===== config.mk =====
export PLATFORM = ihp-sg13g2
export DESIGN_NAME = fpu_issue_ctrl_flat
export DESIGN_NICKNAME = d
export VERILOG_FILES = /design/src/rtl/fpu_issue_ctrl_if.sv /design/src/rtl/fpu_issue_ctrl.sv /design/src/flat_wrapper.sv
export SDC_FILE = /design/constraint.sdc
export NUM_CORES = 1
export LEC_CHECK = 0
export ABC_AREA = 1
export BUFFER_PORTS_ARGS = -buffer_cell sg13g2_buf_2
export CAP_MARGIN = 20
export CORE_MARGIN = 17
export CORE_UTILIZATION = 60
export CTS_BUF_LIST = sg13g2_buf_8
export CTS_CLUSTER_DIAMETER = 100
export DETAILED_ROUTE_END_ITERATION = 12
export PLACE_DENSITY_LB_ADDON = 0.05
export SLEW_MARGIN = 20
export SYNTH_ARGS = -nofsm -noshare
export SYNTH_HDL_FRONTEND = slang
export SYNTH_SLANG_ARGS = --single-unit

===== constraint.sdc =====
create_clock -name clk -period 4.4 [get_ports clk]
set_input_delay 0 -clock clk [delete_from_list [all_inputs] [get_ports clk]]
set_output_delay 0 -clock clk [all_outputs]
set_load 0.1 [all_outputs]

===== src/rtl/fpu_issue_ctrl_if.sv =====
// Decode-side issue handshake and FP-datapath control/status bundle for fpu_issue_ctrl.
interface fpu_issue_if;
  logic        issue_valid;
  logic        issue_ready;
  logic [3:0]  issue_op;
  logic [4:0]  issue_rd;
  logic [4:0]  issue_rs1;
  logic [4:0]  issue_rs2;
  logic        issue_use_rs2;
  logic        start;
  logic [3:0]  start_op;
  logic        divsq_busy;
  logic        wb_valid;
  logic [3:0]  wb_op;
  logic [4:0]  wb_rd;
  logic [31:0] pending;
  logic        err_illegal;

  modport slave (
    input  issue_valid, issue_op, issue_rd, issue_rs1, issue_rs2, issue_use_rs2,
    output issue_ready, start, start_op, divsq_busy, wb_valid, wb_op, wb_rd,
           pending, err_illegal
  );

  modport master (
    output issue_valid, issue_op, issue_rd, issue_rs1, issue_rs2, issue_use_rs2,
    input  issue_ready, start, start_op, divsq_busy, wb_valid, wb_op, wb_rd,
           pending, err_illegal
  );
endinterface


===== src/rtl/fpu_issue_ctrl.sv =====
// FP issue controller: scoreboard hazards, shared div/sqrt sequencing, cycle-exact writeback slots.
// Optional FPU_WB_FWD_EN lets a source read bypass from the writeback bus in its writeback cycle.
module fpu_issue_ctrl #(
  parameter int ADD_LAT  = 3,
  parameter int MUL_LAT  = 2,
  parameter int CVT_LAT  = 1,
  parameter int DIV_LAT  = 12,
  parameter int SQRT_LAT = 10,
  parameter int WB_DEPTH = 16
) (
  input  logic   clk,
  input  logic   rst,
  fpu_issue_if.slave io
);
  localparam logic [3:0] EFADD = 4'd7, EFSUB = 4'd8, EFMUL = 4'd9, EFDIV = 4'd10;
  localparam logic [3:0] EFSQRT = 4'd11, EFTOI = 4'd12, EITOF = 4'd13;
  localparam int IW = $clog2(WB_DEPTH);
  localparam int CW = 8;
  localparam logic [0:0] DS_IDLE = 1'b0, DS_BUSY = 1'b1;

  typedef struct packed {
    logic       vld;
    logic [3:0] op;
    logic [4:0] rd;
  } wb_slot_t;

  wb_slot_t [WB_DEPTH-1:0] r_win, w_win_nxt;
  logic [31:0]   r_pending, w_src_pend, w_clr, w_set;
  logic          r_start, r_err;
  logic [3:0]    r_start_op;
  logic [0:0]    r_ds_state;
  logic [CW-1:0] r_ds_cnt, w_ds_ld;
  logic [IW-1:0] w_lat;
  logic          w_legal, w_is_ds, w_raw, w_waw, w_wbc, w_ds_blk, w_ready, w_acc, w_acc_fp;

  assign w_legal = (io.issue_op >= EFADD) && (io.issue_op <= EITOF);
  assign w_is_ds = (io.issue_op == EFDIV) || (io.issue_op == EFSQRT);

  always_comb begin
    w_lat = '0;
    case (io.issue_op)
      EFADD, EFSUB: w_lat = IW'(ADD_LAT);
      EFMUL:        w_lat = IW'(MUL_LAT);
      EFDIV:        w_lat = IW'(DIV_LAT);
      EFSQRT:       w_lat = IW'(SQRT_LAT);
      EFTOI, EITOF: w_lat = IW'(CVT_LAT);
      default:      w_lat = '0;
    endcase
  end

  assign w_clr = r_win[0].vld ? (32'd1 << r_win[0].rd) : 32'd0;
`ifdef FPU_WB_FWD_EN
  // The register being written this cycle is readable off the writeback bus.
  assign w_src_pend = r_pending & ~w_clr;
`else
  assign w_src_pend = r_pending;
`endif

  assign w_raw    = w_src_pend[io.issue_rs1] | (io.issue_use_rs2 & w_src_pend[io.issue_rs2]);
  assign w_waw    = r_pending[io.issue_rd];
  // Slot k of the window is written back k cycles from now; a start next cycle lands at lat+1.
  assign w_wbc    = r_win[w_lat + IW'(1)].vld;
  assign w_ds_blk = w_is_ds & (r_ds_state == DS_BUSY) & (r_ds_cnt != '0);
  assign w_ready  = ~w_legal | ~(w_raw | w_waw | w_wbc | w_ds_blk);
  assign w_acc    = io.issue_valid & w_ready;
  assign w_acc_fp = w_acc & w_legal;
  assign w_set    = w_acc_fp ? (32'd1 << io.issue_rd) : 32'd0;
  assign w_ds_ld  = (io.issue_op == EFDIV) ? CW'(DIV_LAT - 1) : CW'(SQRT_LAT - 1);

  always_comb begin
    for (int k = 0; k < WB_DEPTH - 1; k++) w_win_nxt[k] = r_win[k+1];
    w_win_nxt[WB_DEPTH-1] = '0;
    if (w_acc_fp) w_win_nxt[w_lat] = '{vld: 1'b1, op: io.issue_op, rd: io.issue_rd};
  end

  always_ff @(posedge clk or posedge rst) begin
    if (rst) begin
      r_win      <= '0;
      r_pending  <= '0;
      r_start    <= 1'b0;
      r_start_op <= '0;
      r_err      <= 1'b0;
    end else begin
      r_win     <= w_win_nxt;
      r_pending <= (r_pending & ~w_clr) | w_set;
      r_start   <= w_acc_fp;
      r_err     <= w_acc & ~w_legal;
      if (w_acc_fp) r_start_op <= io.issue_op;
    end
  end

  always_ff @(posedge clk or posedge rst) begin
    if (rst) begin
      r_ds_state <= DS_IDLE;
      r_ds_cnt   <= '0;
    end else begin
      case (r_ds_state)
        DS_IDLE: if (w_acc_fp && w_is_ds) begin
          r_ds_state <= DS_BUSY;
          r_ds_cnt   <= w_ds_ld;
        end
        default: if (r_ds_cnt != '0) begin
          r_ds_cnt <= r_ds_cnt - CW'(1);
        end else if (w_acc_fp && w_is_ds) begin
          r_ds_cnt <= w_ds_ld;
        end else begin
          r_ds_state <= DS_IDLE;
        end
      endcase
    end
  end

  assign io.issue_ready = w_ready;
  assign io.start       = r_start;
  assign io.start_op    = r_start_op;
  assign io.divsq_busy  = (r_ds_state == DS_BUSY);
  assign io.wb_valid    = r_win[0].vld;
  assign io.wb_op       = r_win[0].op;
  assign io.wb_rd       = r_win[0].rd;
  assign io.pending     = r_pending;
  assign io.err_illegal = r_err;
endmodule


===== src/flat_wrapper.sv =====
// flat-port wrapper written by rule: the top's interface ports become plain ports
module fpu_issue_ctrl_flat 
#(
  parameter int ADD_LAT  = 3,
  parameter int MUL_LAT  = 2,
  parameter int CVT_LAT  = 1,
  parameter int DIV_LAT  = 12,
  parameter int SQRT_LAT = 10,
  parameter int WB_DEPTH = 16
)
  (clk, rst, io_issue_valid, io_issue_op, io_issue_rd, io_issue_rs1, io_issue_rs2, io_issue_use_rs2, io_issue_ready, io_start, io_start_op, io_divsq_busy, io_wb_valid, io_wb_op, io_wb_rd, io_pending, io_err_illegal);
  fpu_issue_if io_i ();
  input  logic clk;
  input  logic rst;
  input wire logic [$bits(io_i.issue_valid)-1:0] io_issue_valid;
  input wire logic [$bits(io_i.issue_op)-1:0] io_issue_op;
  input wire logic [$bits(io_i.issue_rd)-1:0] io_issue_rd;
  input wire logic [$bits(io_i.issue_rs1)-1:0] io_issue_rs1;
  input wire logic [$bits(io_i.issue_rs2)-1:0] io_issue_rs2;
  input wire logic [$bits(io_i.issue_use_rs2)-1:0] io_issue_use_rs2;
  output wire logic [$bits(io_i.issue_ready)-1:0] io_issue_ready;
  output wire logic [$bits(io_i.start)-1:0] io_start;
  output wire logic [$bits(io_i.start_op)-1:0] io_start_op;
  output wire logic [$bits(io_i.divsq_busy)-1:0] io_divsq_busy;
  output wire logic [$bits(io_i.wb_valid)-1:0] io_wb_valid;
  output wire logic [$bits(io_i.wb_op)-1:0] io_wb_op;
  output wire logic [$bits(io_i.wb_rd)-1:0] io_wb_rd;
  output wire logic [$bits(io_i.pending)-1:0] io_pending;
  output wire logic [$bits(io_i.err_illegal)-1:0] io_err_illegal;
  assign io_i.issue_valid = io_issue_valid;
  assign io_i.issue_op = io_issue_op;
  assign io_i.issue_rd = io_issue_rd;
  assign io_i.issue_rs1 = io_issue_rs1;
  assign io_i.issue_rs2 = io_issue_rs2;
  assign io_i.issue_use_rs2 = io_issue_use_rs2;
  assign io_issue_ready = io_i.issue_ready;
  assign io_start = io_i.start;
  assign io_start_op = io_i.start_op;
  assign io_divsq_busy = io_i.divsq_busy;
  assign io_wb_valid = io_i.wb_valid;
  assign io_wb_op = io_i.wb_op;
  assign io_wb_rd = io_i.wb_rd;
  assign io_pending = io_i.pending;
  assign io_err_illegal = io_i.err_illegal;
  fpu_issue_ctrl #(.ADD_LAT(ADD_LAT), .MUL_LAT(MUL_LAT), .CVT_LAT(CVT_LAT), .DIV_LAT(DIV_LAT), .SQRT_LAT(SQRT_LAT), .WB_DEPTH(WB_DEPTH)) u_core (.clk(clk), .rst(rst), .io(io_i));
endmodule

Yosys cells after proc, flatten, opt, wreduce, memory -nomap -nowiden
Cells that the tools add are included.
{"block": "word_totals", "reg_bits": 207, "in_bits": 23, "output_inout_bits": 50}
{"block": "classes", "add_sub_neg": 2, "n_lt_le_gt_ge": 8, "n_eq_ne": 7, "shifts": 2, "n_mux": 22, "bitwise": 16, "reduce_logical": 7}
{"op": "160-bit bitwise mux", "count": 1}
{"op": "160-bit two-way mux", "count": 1}
{"op": "32-bit two-way mux", "count": 2}
{"op": "1-bit by 5-bit left shift with 32-bit output (first input constant)", "count": 2}
{"op": "10-bit binary-select mux with 4-bit select", "count": 1}
{"op": "10-bit demux with 4-bit select", "count": 1}
{"op": "32-bit bitwise AND", "count": 1}
{"op": "32-bit inverter", "count": 1}
{"op": "32-bit bitwise OR", "count": 1}
{"op": "4-bit == test (second input constant)", "count": 6}
{"op": "8-bit two-way mux", "count": 3}
{"op": "10-bit two-way mux", "count": 2}
{"op": "4-bit one-hot mux with 5 select lines", "count": 1}
{"op": "5-bit by 6-bit less-than comparator with 1-bit output (second input constant)", "count": 3}
{"op": "1-bit binary-select mux with 5-bit select", "count": 3}
{"op": "4-bit by 5-bit less-than comparator with 1-bit output (second input constant)", "count": 2}
{"op": "8-bit nonzero test", "count": 1}
{"op": "8-bit by 1-bit subtractor with 8-bit output (second input constant)", "count": 1}
{"op": "1-bit bitwise AND", "count": 6}
{"op": "1-bit two-way mux", "count": 6}
{"op": "1-bit bitwise OR", "count": 5}
{"op": "4-bit by 1-bit adder with 4-bit output (second input constant)", "count": 1}
{"op": "4-bit by 3-bit == test with 1-bit output (second input constant)", "count": 1}
{"op": "4-bit by 1-bit >= comparator with 1-bit output (second input constant)", "count": 1}
{"op": "other kinds (7)", "count": 11}

Depth between registers and ports, before layout
Gate-level depths: netlist of run 1.
{"block": "depth", "ltp_word": 16, "mapped_depth": 22, "ltp_nobuf": 18}

Worst setup path before layout of run 1
No wires, ideal clock.
{"block": "synth_path", "path_type": "register to register", "start": "reg u_core.r_pending[11] (netlist: u_core.io.pending[11])", "end": "reg u_core.r_win[32] (netlist name)", "arrival_ps": 1920, "required_time_ps": 4280, "setup_slack_ps": 2360, "stages_incl_launch_ff": 18, "n_path_buf": 1, "period_less_slack_ps": 2040, "cell_sequence": "dfrbpq_1 inv_1 nor2_1 a21oi_1 nand2_1 nand2_1 nand2_1 nor2b_1 nor2_1 nand2_1 nor2b_1 nand2_1 nand2_1 nand3_1 buf_4 nand2_2 nand2_1 nand2_1"}
{"element": "from (decl)", "line_no": "fpu_issue_ctrl.sv:28", "text": "logic [31:0] r_pending, w_src_pend, w_clr, w_set;"}
{"element": "from (signal assigned)", "line_no": "fpu_issue_ctrl.sv:85", "text": "r_pending <= (r_pending & ~w_clr) | w_set;"}
{"element": "to (signal assigned)", "line_no": "fpu_issue_ctrl.sv:84", "text": "r_win <= w_win_nxt;"}
{"element": "to (decl)", "line_no": "fpu_issue_ctrl.sv:27", "text": "wb_slot_t [WB_DEPTH-1:0] r_win, w_win_nxt;"}

Worst setup path after layout of run 1
{"block": "layout_path", "start": "in io_issue_rd[1]", "end": "reg u_core.r_pending[13] (netlist: u_core.io.pending[13])"}
{"block": "layout_via", "elab_chain_cells": 11, "elab_cells_between_ends": 12}
{"element": "from (decl)", "line_no": "flat_wrapper.sv:17", "text": "input wire logic [$bits(io_i.issue_rd)-1:0] io_issue_rd;"}
{"element": "1-bit binary-select mux with 5-bit select", "line_no": "fpu_issue_ctrl.sv:60", "text": "assign w_waw = r_pending[io.issue_rd];"}
{"element": "1-bit two-way mux (not written as such)", "line_no": "fpu_issue_ctrl.sv:60"}
{"element": "1-bit bitwise OR (3 in a row)", "line_no": "fpu_issue_ctrl.sv:64", "text": "assign w_ready = ~w_legal | ~(w_raw | w_waw | w_wbc | w_ds_blk);"}
{"element": "1-bit inverter", "line_no": "fpu_issue_ctrl.sv:64"}
{"element": "1-bit bitwise OR", "line_no": "fpu_issue_ctrl.sv:64"}
{"element": "1-bit bitwise AND", "line_no": "fpu_issue_ctrl.sv:65", "text": "assign w_acc = io.issue_valid & w_ready;"}
{"element": "1-bit bitwise AND", "line_no": "fpu_issue_ctrl.sv:66", "text": "assign w_acc_fp = w_acc & w_legal;"}
{"element": "32-bit two-way mux *", "line_no": "fpu_issue_ctrl.sv:67", "text": "assign w_set = w_acc_fp ? (32'd1 << io.issue_rd) : 32'd0;"}
{"element": "32-bit bitwise OR *", "line_no": "fpu_issue_ctrl.sv:85"}
Every way passes the cells marked *; elsewhere a longest branch is shown, timed or not. The select of a mux whose other input is x is not followed.
A chain may end at the register's enable or synchronous reset.

==> results of run 1 <==
timing repair:
item | 4_1_cts | 5_1_grt
setup buffers | 0 | 0
hold buffers | 9 | 0
hold endpoints to repair | 17 | 0
flip-flops by register name, indices dropped and copies added, names as in the netlist:
| signal | cells |
|---|---|
| u_core.io.start | 1 |
| u_core.io.wb_rd | 5 |
| u_core.io.err_illegal | 1 |
| u_core.io.start_op | 4 |
| u_core.io.wb_valid | 1 |
| u_core.r_win | 91 |
| u_core.io.divsq_busy | 1 |
| u_core.r_ds_cnt | 8 |
| u_core.io.wb_op | 4 |
| u_core.io.pending | 32 |
layer usage:
layer | vias up | GRT usage, % | routed length [µm]
Metal5 | - | 0 | 38
Metal4 | 9 | 0.281 | 1400
Metal3 | 247 | 16.5 | 11100
Metal2 | 2811 | 28.6 | 13500
Metal1 | 3045 | - | -
worst max path at each step:
stage	to	startpoint	depth (start not counted)
CTS	u_core.io.pending[13]$_DFF_PP0_	u_core.r_ds_cnt[0]$_DFF_PP0_	18
finish	u_core.io.pending[13]$_DFF_PP0_	io_issue_rd[1]	21
global placement	u_core.io.pending[5]$_DFF_PP0_	io_issue_rd[1]	20
detailed placement	u_core.io.pending[7]$_DFF_PP0_	u_core.r_ds_cnt[0]$_DFF_PP0_	18
floorplan	u_core.io.divsq_busy$_DFF_PP0_	rst	1
global route	u_core.io.pending[11]$_DFF_PP0_	io_issue_rd[1]	21
cell type report:
class                           count  area [µm²]  share of cell area (%)
Inverter                           78         445                    3.03
Clock buffer                       49        1160                    7.87
Timing Repair Buffer              156        1340                    9.15
Sequential cell                   148        7250                    49.3
Clock inverter                     12        65.3                   0.445
Multi-Input combinational cell    516        4430                    30.2
cells by family after synthesis:
logic type	share of synthesized area (%)
XOR/XNOR	0.115
AO/OA/AOI/OAI	8.43
flip-flops	57.3
AND/OR/NAND/NOR	26.5
buffers and inverters	7.70
synthesized netlist by cell type (all sizes together):
master / n
nand3b: 2
nor4: 1
dfrbpq: 148
buf: 55
nand3: 86
nand2b: 12
a21oi: 28
nor3: 8
nor2b: 12
nor2: 60
nand4: 38
and2: 2
o21ai: 85
a21o: 2
inv: 78
xor2: 1
nand2: 179
report_power, final:
| group | internal, mW | switching [mW] |
|---|---|---|
| combinational | 0.0879 | 0.197 |
| clock | 0.821 | 0.415 |
| sequential | 1.86 | 0.0237 |
| total | 2.77 | 0.635 |
==> out/summary.txt, run 1 <==
Critical path launch point type -> input pin
GR Overflow Total -> 0
Initial Utilization -> 62.4%
PortBufs -> 72
Die W -> 179 µm
CP Capture Type -> flop
Clk sink count -> 148
R2R setup slack -> 2060 ps
CP Buf/Inv Count -> 8
Worst EP required -> 4570 ps
Finished Cell Area -> 14,700 µm²
Die area -> 32,100 µm²
Register area share after synthesis -> 57.3%
Post-Place Setup Slack -> 2170 ps
Mapped Nets -> 820
Clock Latency Late Sink -> 310 ps
Crit-path max FO -> 8
DR pass1 iterations -> 5
Violated checks -> max-fanout violations
DRC viols -> 0
Post-synth cell types -> 27
Reg2reg start -> u_core.r_ds_cnt[0]$_DFF_PP0_
Filler-free cell count of the finished design -> 959
Hold Fails Final Rpt -> 0
Antenna violations before repair -> 0
Top cell type's share of synthesized area -> 57.3%
Routed vias/inst -> 6.37
Core footprint -> 20,300 µm²
Clock slew at reported path FFs -> 20 ps
Fin. max-slew vios -> 0
Dpl cell area -> 13,300 µm²
Status -> finished, violations left
Worst EP arrival -> 2540 ps
Setup TNS -> 0 ps
Vias -> 6,112
Placed cells -> 889
Root Driver -> buf_8
Routed len/inst -> 27.1 µm
Seq cells post-synth -> 148
RSZ-0062 raised after global routing -> false
Worst vdd ir -> 4100 µV
Post-synthesis instance area -> 12,700 µm²
Minimum clock period -> 2360 ps
Largest net degree at the start of global routing -> 17
Setup Viol. Count Final -> 0
WHS -> 35.0 ps
DIE HEIGHT -> 179 µm
Critical path class -> in2reg
IO Count -> 73
Post-CTS sizing -> 0
Number of DRC markers in iteration 0 -> 495
PnR worst setup slack -> 2040 ps
Synth Warn # -> 1
HP Class -> in2async
Syn avg cell area -> 15.9 µm²
Synth area leader -> dfrbpq_1
Max Clk Rate -> 0.423 GHz
Post-layout nets -> 972
Total Routing Usage GR -> 11.0%
Num CTS Buffers -> 49
R2R Path End -> u_core.io.pending[13]$_DFF_PP0_
Post-DP HPWL -> 19,600 µm
Master of the slowest instance on the critical path -> dlygate4sd3_1
Top delay family on crit path -> buffers and inverters
Syn Inst Count -> 797
R2R depth -> 18
Synth top area cells -> dfrbpq_1 (57%), nand2_1 (9.7%), nand3_1 (6.2%)
Max-fanout violation count -> 1
Well tap count -> 0
Share of cells above drive strength 1 -> 16.1%
Fin crit share -> 53.7%
CTS tree -> built
Area Growth Syn to Fin -> 16.1%
Vias in the first global route -> 5,932
Lkg Pwr -> 450 nW
H-tree depth -> 5
# fillers -> 908
Most common cell after layout, fill and taps aside -> nand2_1
Post-route ant nets -> 0
Num rows -> 37
Most frequent cells in the layout -> nand2_1 (169), dfrbpq_1 (148), nand3_1 (86)
Inserted Diodes -> 0
Max_cap viols -> 0
Max Clock Skew -> 16.9 ps
Routed wire length -> 26,000 µm
Slew margin rel. -> 90.2%
Global-route wire length before repair -> 39,900 µm
Crit-path cells -> dlygate4sd3_1 -> buf_2 -> nor2_1 -> inv_1 -> nor2_1 -> nor2_1 -> nand2_1 -> nand2_1 -> nand2_1 -> nand3_1 -> nand2_1 -> nor2_1 -> nand2_1 -> nor2_2 -> nand3_1 -> buf_1 -> buf_1 -> buf_1 -> buf_1 -> buf_1 -> o21ai_1
Power density over the cells -> 231 nW/µm²
Worst Tran Pin Value -> 246 ps
Max Root-Sink Buffers -> 3
RD Place Congestion -> 0.497
Worst stage delay on the critical path -> 360 ps
Total power -> 3.40 mW
Fin util -> 72.5%
Note: power is estimated with default switching activity, not from simulation.
==> run 2: changes to the inputs <==
--- a/config.mk
+++ b/config.mk
@@ -9,7 +9,7 @@
 export BUFFER_PORTS_ARGS = -buffer_cell sg13g2_buf_2
 export CAP_MARGIN = 20
 export CORE_MARGIN = 17
-export CORE_UTILIZATION = 60
+export CORE_UTILIZATION = 58
 export CTS_BUF_LIST = sg13g2_buf_8
 export CTS_CLUSTER_DIAMETER = 100
 export DETAILED_ROUTE_END_ITERATION = 12
==> constraint.sdc (replaced) <==
create_clock -name clk -period 2.4 [get_ports clk]
set_input_delay 0 -clock clk [delete_from_list [all_inputs] [get_ports clk]]
set_output_delay 0 -clock clk [all_outputs]
set_load 0.1 [all_outputs]
==> run 2 against run 1 <==
The flow still finishes with violations (max-fanout violations). Clock power grew 85%. Flip-flop and latch count did not move. Total power increased by 84%. Sequential power rose by 83%. Sequential share of layout area is 0.21 points lower. Largest power group unchanged. Highest routed layer unchanged.
==> out/summary.txt, run 2 (synthesis gave the netlist of run 1 again) <==
Status -> finished, violations left
Violated checks -> max-fanout violations
Die area -> 33,000 µm² (+2.8%)
Post-route Metal2 wirelength -> 12,900 µm (-4.1%)
Post-route ant nets -> 0 (unchanged)
Top reg by flops -> u_core.r_win
R2R depth -> 16 (-2)
Vias -> 6,103 (-0.15%)
Critical Path Start -> io_issue_rd[0]
Slew margin rel. -> 83.5% (-6.7 points)
Metal2 Use GR -> 27.7% (-0.90 points)
Post-DP HPWL -> 19,500 µm (-0.50%)
RSZ-0062 raised after global routing -> false
Metal3 Usage GRT -> 15.8% (-0.65 points)
Die W -> 182 µm (+1.4%)
Total power -> 6.26 mW (+84%)
R2R setup slack -> 350 ps (-1710 ps)
Num CTS Buffers -> 49 (unchanged)
Max FFs per register -> 91 (unchanged)
Fin. max-slew vios -> 0 (unchanged)
Well tap count -> 0 (unchanged)
Routed wire length -> 25,700 µm (-0.97%)
PortBufs -> 72 (unchanged)
Most Frequent Cell on Critical Path -> nand2_1
Clock slew at reported path FFs -> 30 ps (about the same)
Most common cell after layout, fill and taps aside -> nand2_1
Reg2reg start -> u_core.r_ds_cnt[0]$_DFF_PP0_
End point of the critical path -> u_core.io.pending[27]$_DFF_PP0_
Core footprint -> 21,200 µm² (+4.4%)
WL Metal4 -> 1930 µm (+38%)
IO Count -> 73 (unchanged)
Clk sink count -> 148 (unchanged)
Num rows -> 38 (+2.7%)
Post-layout nets -> 980 (+0.82%)
Inserted Diodes -> 0 (unchanged)
Number of DRC markers in iteration 0 -> 537 (+8.5%)
Master of the slowest instance on the critical path -> dlygate4sd3_1
Worst Tran Pin Value -> 413 ps (+167 ps)
Share of cells above drive strength 1 -> 16.1% (+0.074 points)
Setup TNS -> 0 ps (unchanged)
Minimum clock period -> 2130 ps
Root Driver -> buf_8
Worst EP arrival -> 2300 ps (-240 ps)
DR pass1 iterations -> 4 (-1)
DRC viols -> 0 (unchanged)
CP Capture Type -> flop
Critical path class -> in2reg
Area Growth Syn to Fin -> 16.6%
Worst EP required -> 2570 ps (-2000 ps)
Max-fanout violation count -> 1 (unchanged)
DIE HEIGHT -> 182 µm (+1.4%)
RD Place Congestion -> 0.479 (-3.7%)
Initial Utilization -> 59.8% (-2.6 points)
GR Overflow Total -> 0 (unchanged)
H-tree depth -> 5 (unchanged)
Crit-path cells -> dlygate4sd3_1 -> buf_2 -> inv_2 -> nor2_1 -> nand2_1 -> nand2_1 -> nor2_1 -> nand2_1 -> nand3_1 -> nand2_1 -> nand2_1 -> nand2_1 -> nor2_1 -> nand2_1 -> nor2_2 -> nand3_1 -> buf_1 -> buf_1 -> buf_1 -> o21ai_1
Layer carrying the most global-route usage -> Metal2
Fin crit share -> 88.6%
Most frequent cells in the layout -> nand2_1 (169), dfrbpq_1 (148), nand3_1 (86)
Clock Latency Late Sink -> 310 ps (about the same)
Detail Route Metal3 WL -> 10,800 µm (-2.0%)
Crit-path max FO -> 8 (unchanged)
Routed vias/inst -> 6.31 (-0.97%)
Max Clk Rate -> 0.470 GHz
Lkg Pwr -> 488 nW (+8.4%)
R2R Path End -> u_core.io.pending[27]$_DFF_PP0_
GR Layer Usage Metal4 -> 0.800% (+0.52 points)
Worst stage delay on the critical path -> 340 ps (-20 ps)
Max Clock Skew -> 12.4 ps (-4.47 ps)
Global-route wire length before repair -> 40,800 µm (+2.1%)
Vias in the first global route -> 6,016 (+1.4%)
Setup Viol. Count Final -> 0 (unchanged)
Max Root-Sink Buffers -> 3 (unchanged)
Antenna violations before repair -> 0 (unchanged)
Worst Hold Launch -> io_issue_rd[4]
Max_cap viols -> 0 (unchanged)
Worst vdd ir -> 9230 µV (+120%)
Hold Fails Final Rpt -> 0 (unchanged)
Power density over the cells -> 424 nW/µm² (+83%)
CTS tree -> built
Critical path launch point type -> input pin
Total Routing Usage GR -> 10.7% (-0.29 points)
Routed len/inst -> 26.6 µm (-1.8%)
Largest net degree at the start of global routing -> 17 (unchanged)
HP Class -> in2reg
[run 2: layout make-up]
class / count / area (µm²)
Clock buffer: 49 / 1160
Clock inverter: 12 / 65.3
Fill cell: 1012 / 6410
Inverter: 78 / 446
Multi-Input combinational cell: 516 / 4430
Sequential cell: 148 / 7250
Timing Repair Buffer: 164 / 1400
[run 2: what timing repair did]
item,in CTS,in global routing
setup buffers,0,3
endpoints found under the setup margin,0,32
hold buffers,9,0
gates resized for setup,0,1
hold endpoints to repair,14,0
[run 2: worst min path at each step]
| stage | cells past startpoint | to | slack, ps |
|---|---|---|---|
| after floorplan | 1 | u_core.io.err_illegal$_DFF_PP0_ | 90 |
| after global placement | 0 | u_core.r_win[114]$_DFF_PP0_ | 180 |
| after detailed placement | 0 | u_core.io.wb_op[0]$_DFF_PP0_ | 180 |
| after CTS | 4 | u_core.io.pending[25]$_DFF_PP0_ | 100 |
| after global routing | 4 | u_core.io.pending[18]$_DFF_PP0_ | 120 |
| final | 4 | u_core.io.pending[25]$_DFF_PP0_ | 140 |
[run 2: power by group]
part | switching [mW] | total [mW] | internal, mW
logic | 0.362 | 0.525 | 0.163
registers | 0.0409 | 3.44 | 3.40
clock network | 0.785 | 2.29 | 1.51
[run 2: through the flow]
stage | cells | hold WS, ps | util (%) | setup slack (ps) | instance area [µm²]
final | 967 | 137 | 69.7 | 273 | 14800
after global routing | 967 | 123 | 69.7 | 60.9 | 14800
after global placement | 894 | 184 | 63.1 | 345 | 13400
after CTS | 964 | 96.6 | 69.6 | 161 | 14700
after detailed placement | 894 | 184 | 63.1 | 202 | 13400
after floorplan | 797 | 90.1 | - | 360 | 12700
[run 2: metal layers]
| metal | vias to the layer above | part of all wire [%] |
|---|---|---|
| Metal5 | - | 0.14 |
| Metal4 | 6 | 7.5 |
| Metal3 | 268 | 42 |
| Metal2 | 2765 | 50 |
| Metal1 | 3064 | - |
[run 2: critical path, delay by kind of cell]
family,cells,cell delay (ps)
AO/OA/AOI/OAI,1,90
buffers and inverters,6,1130
AND/OR/NAND/NOR,13,1060
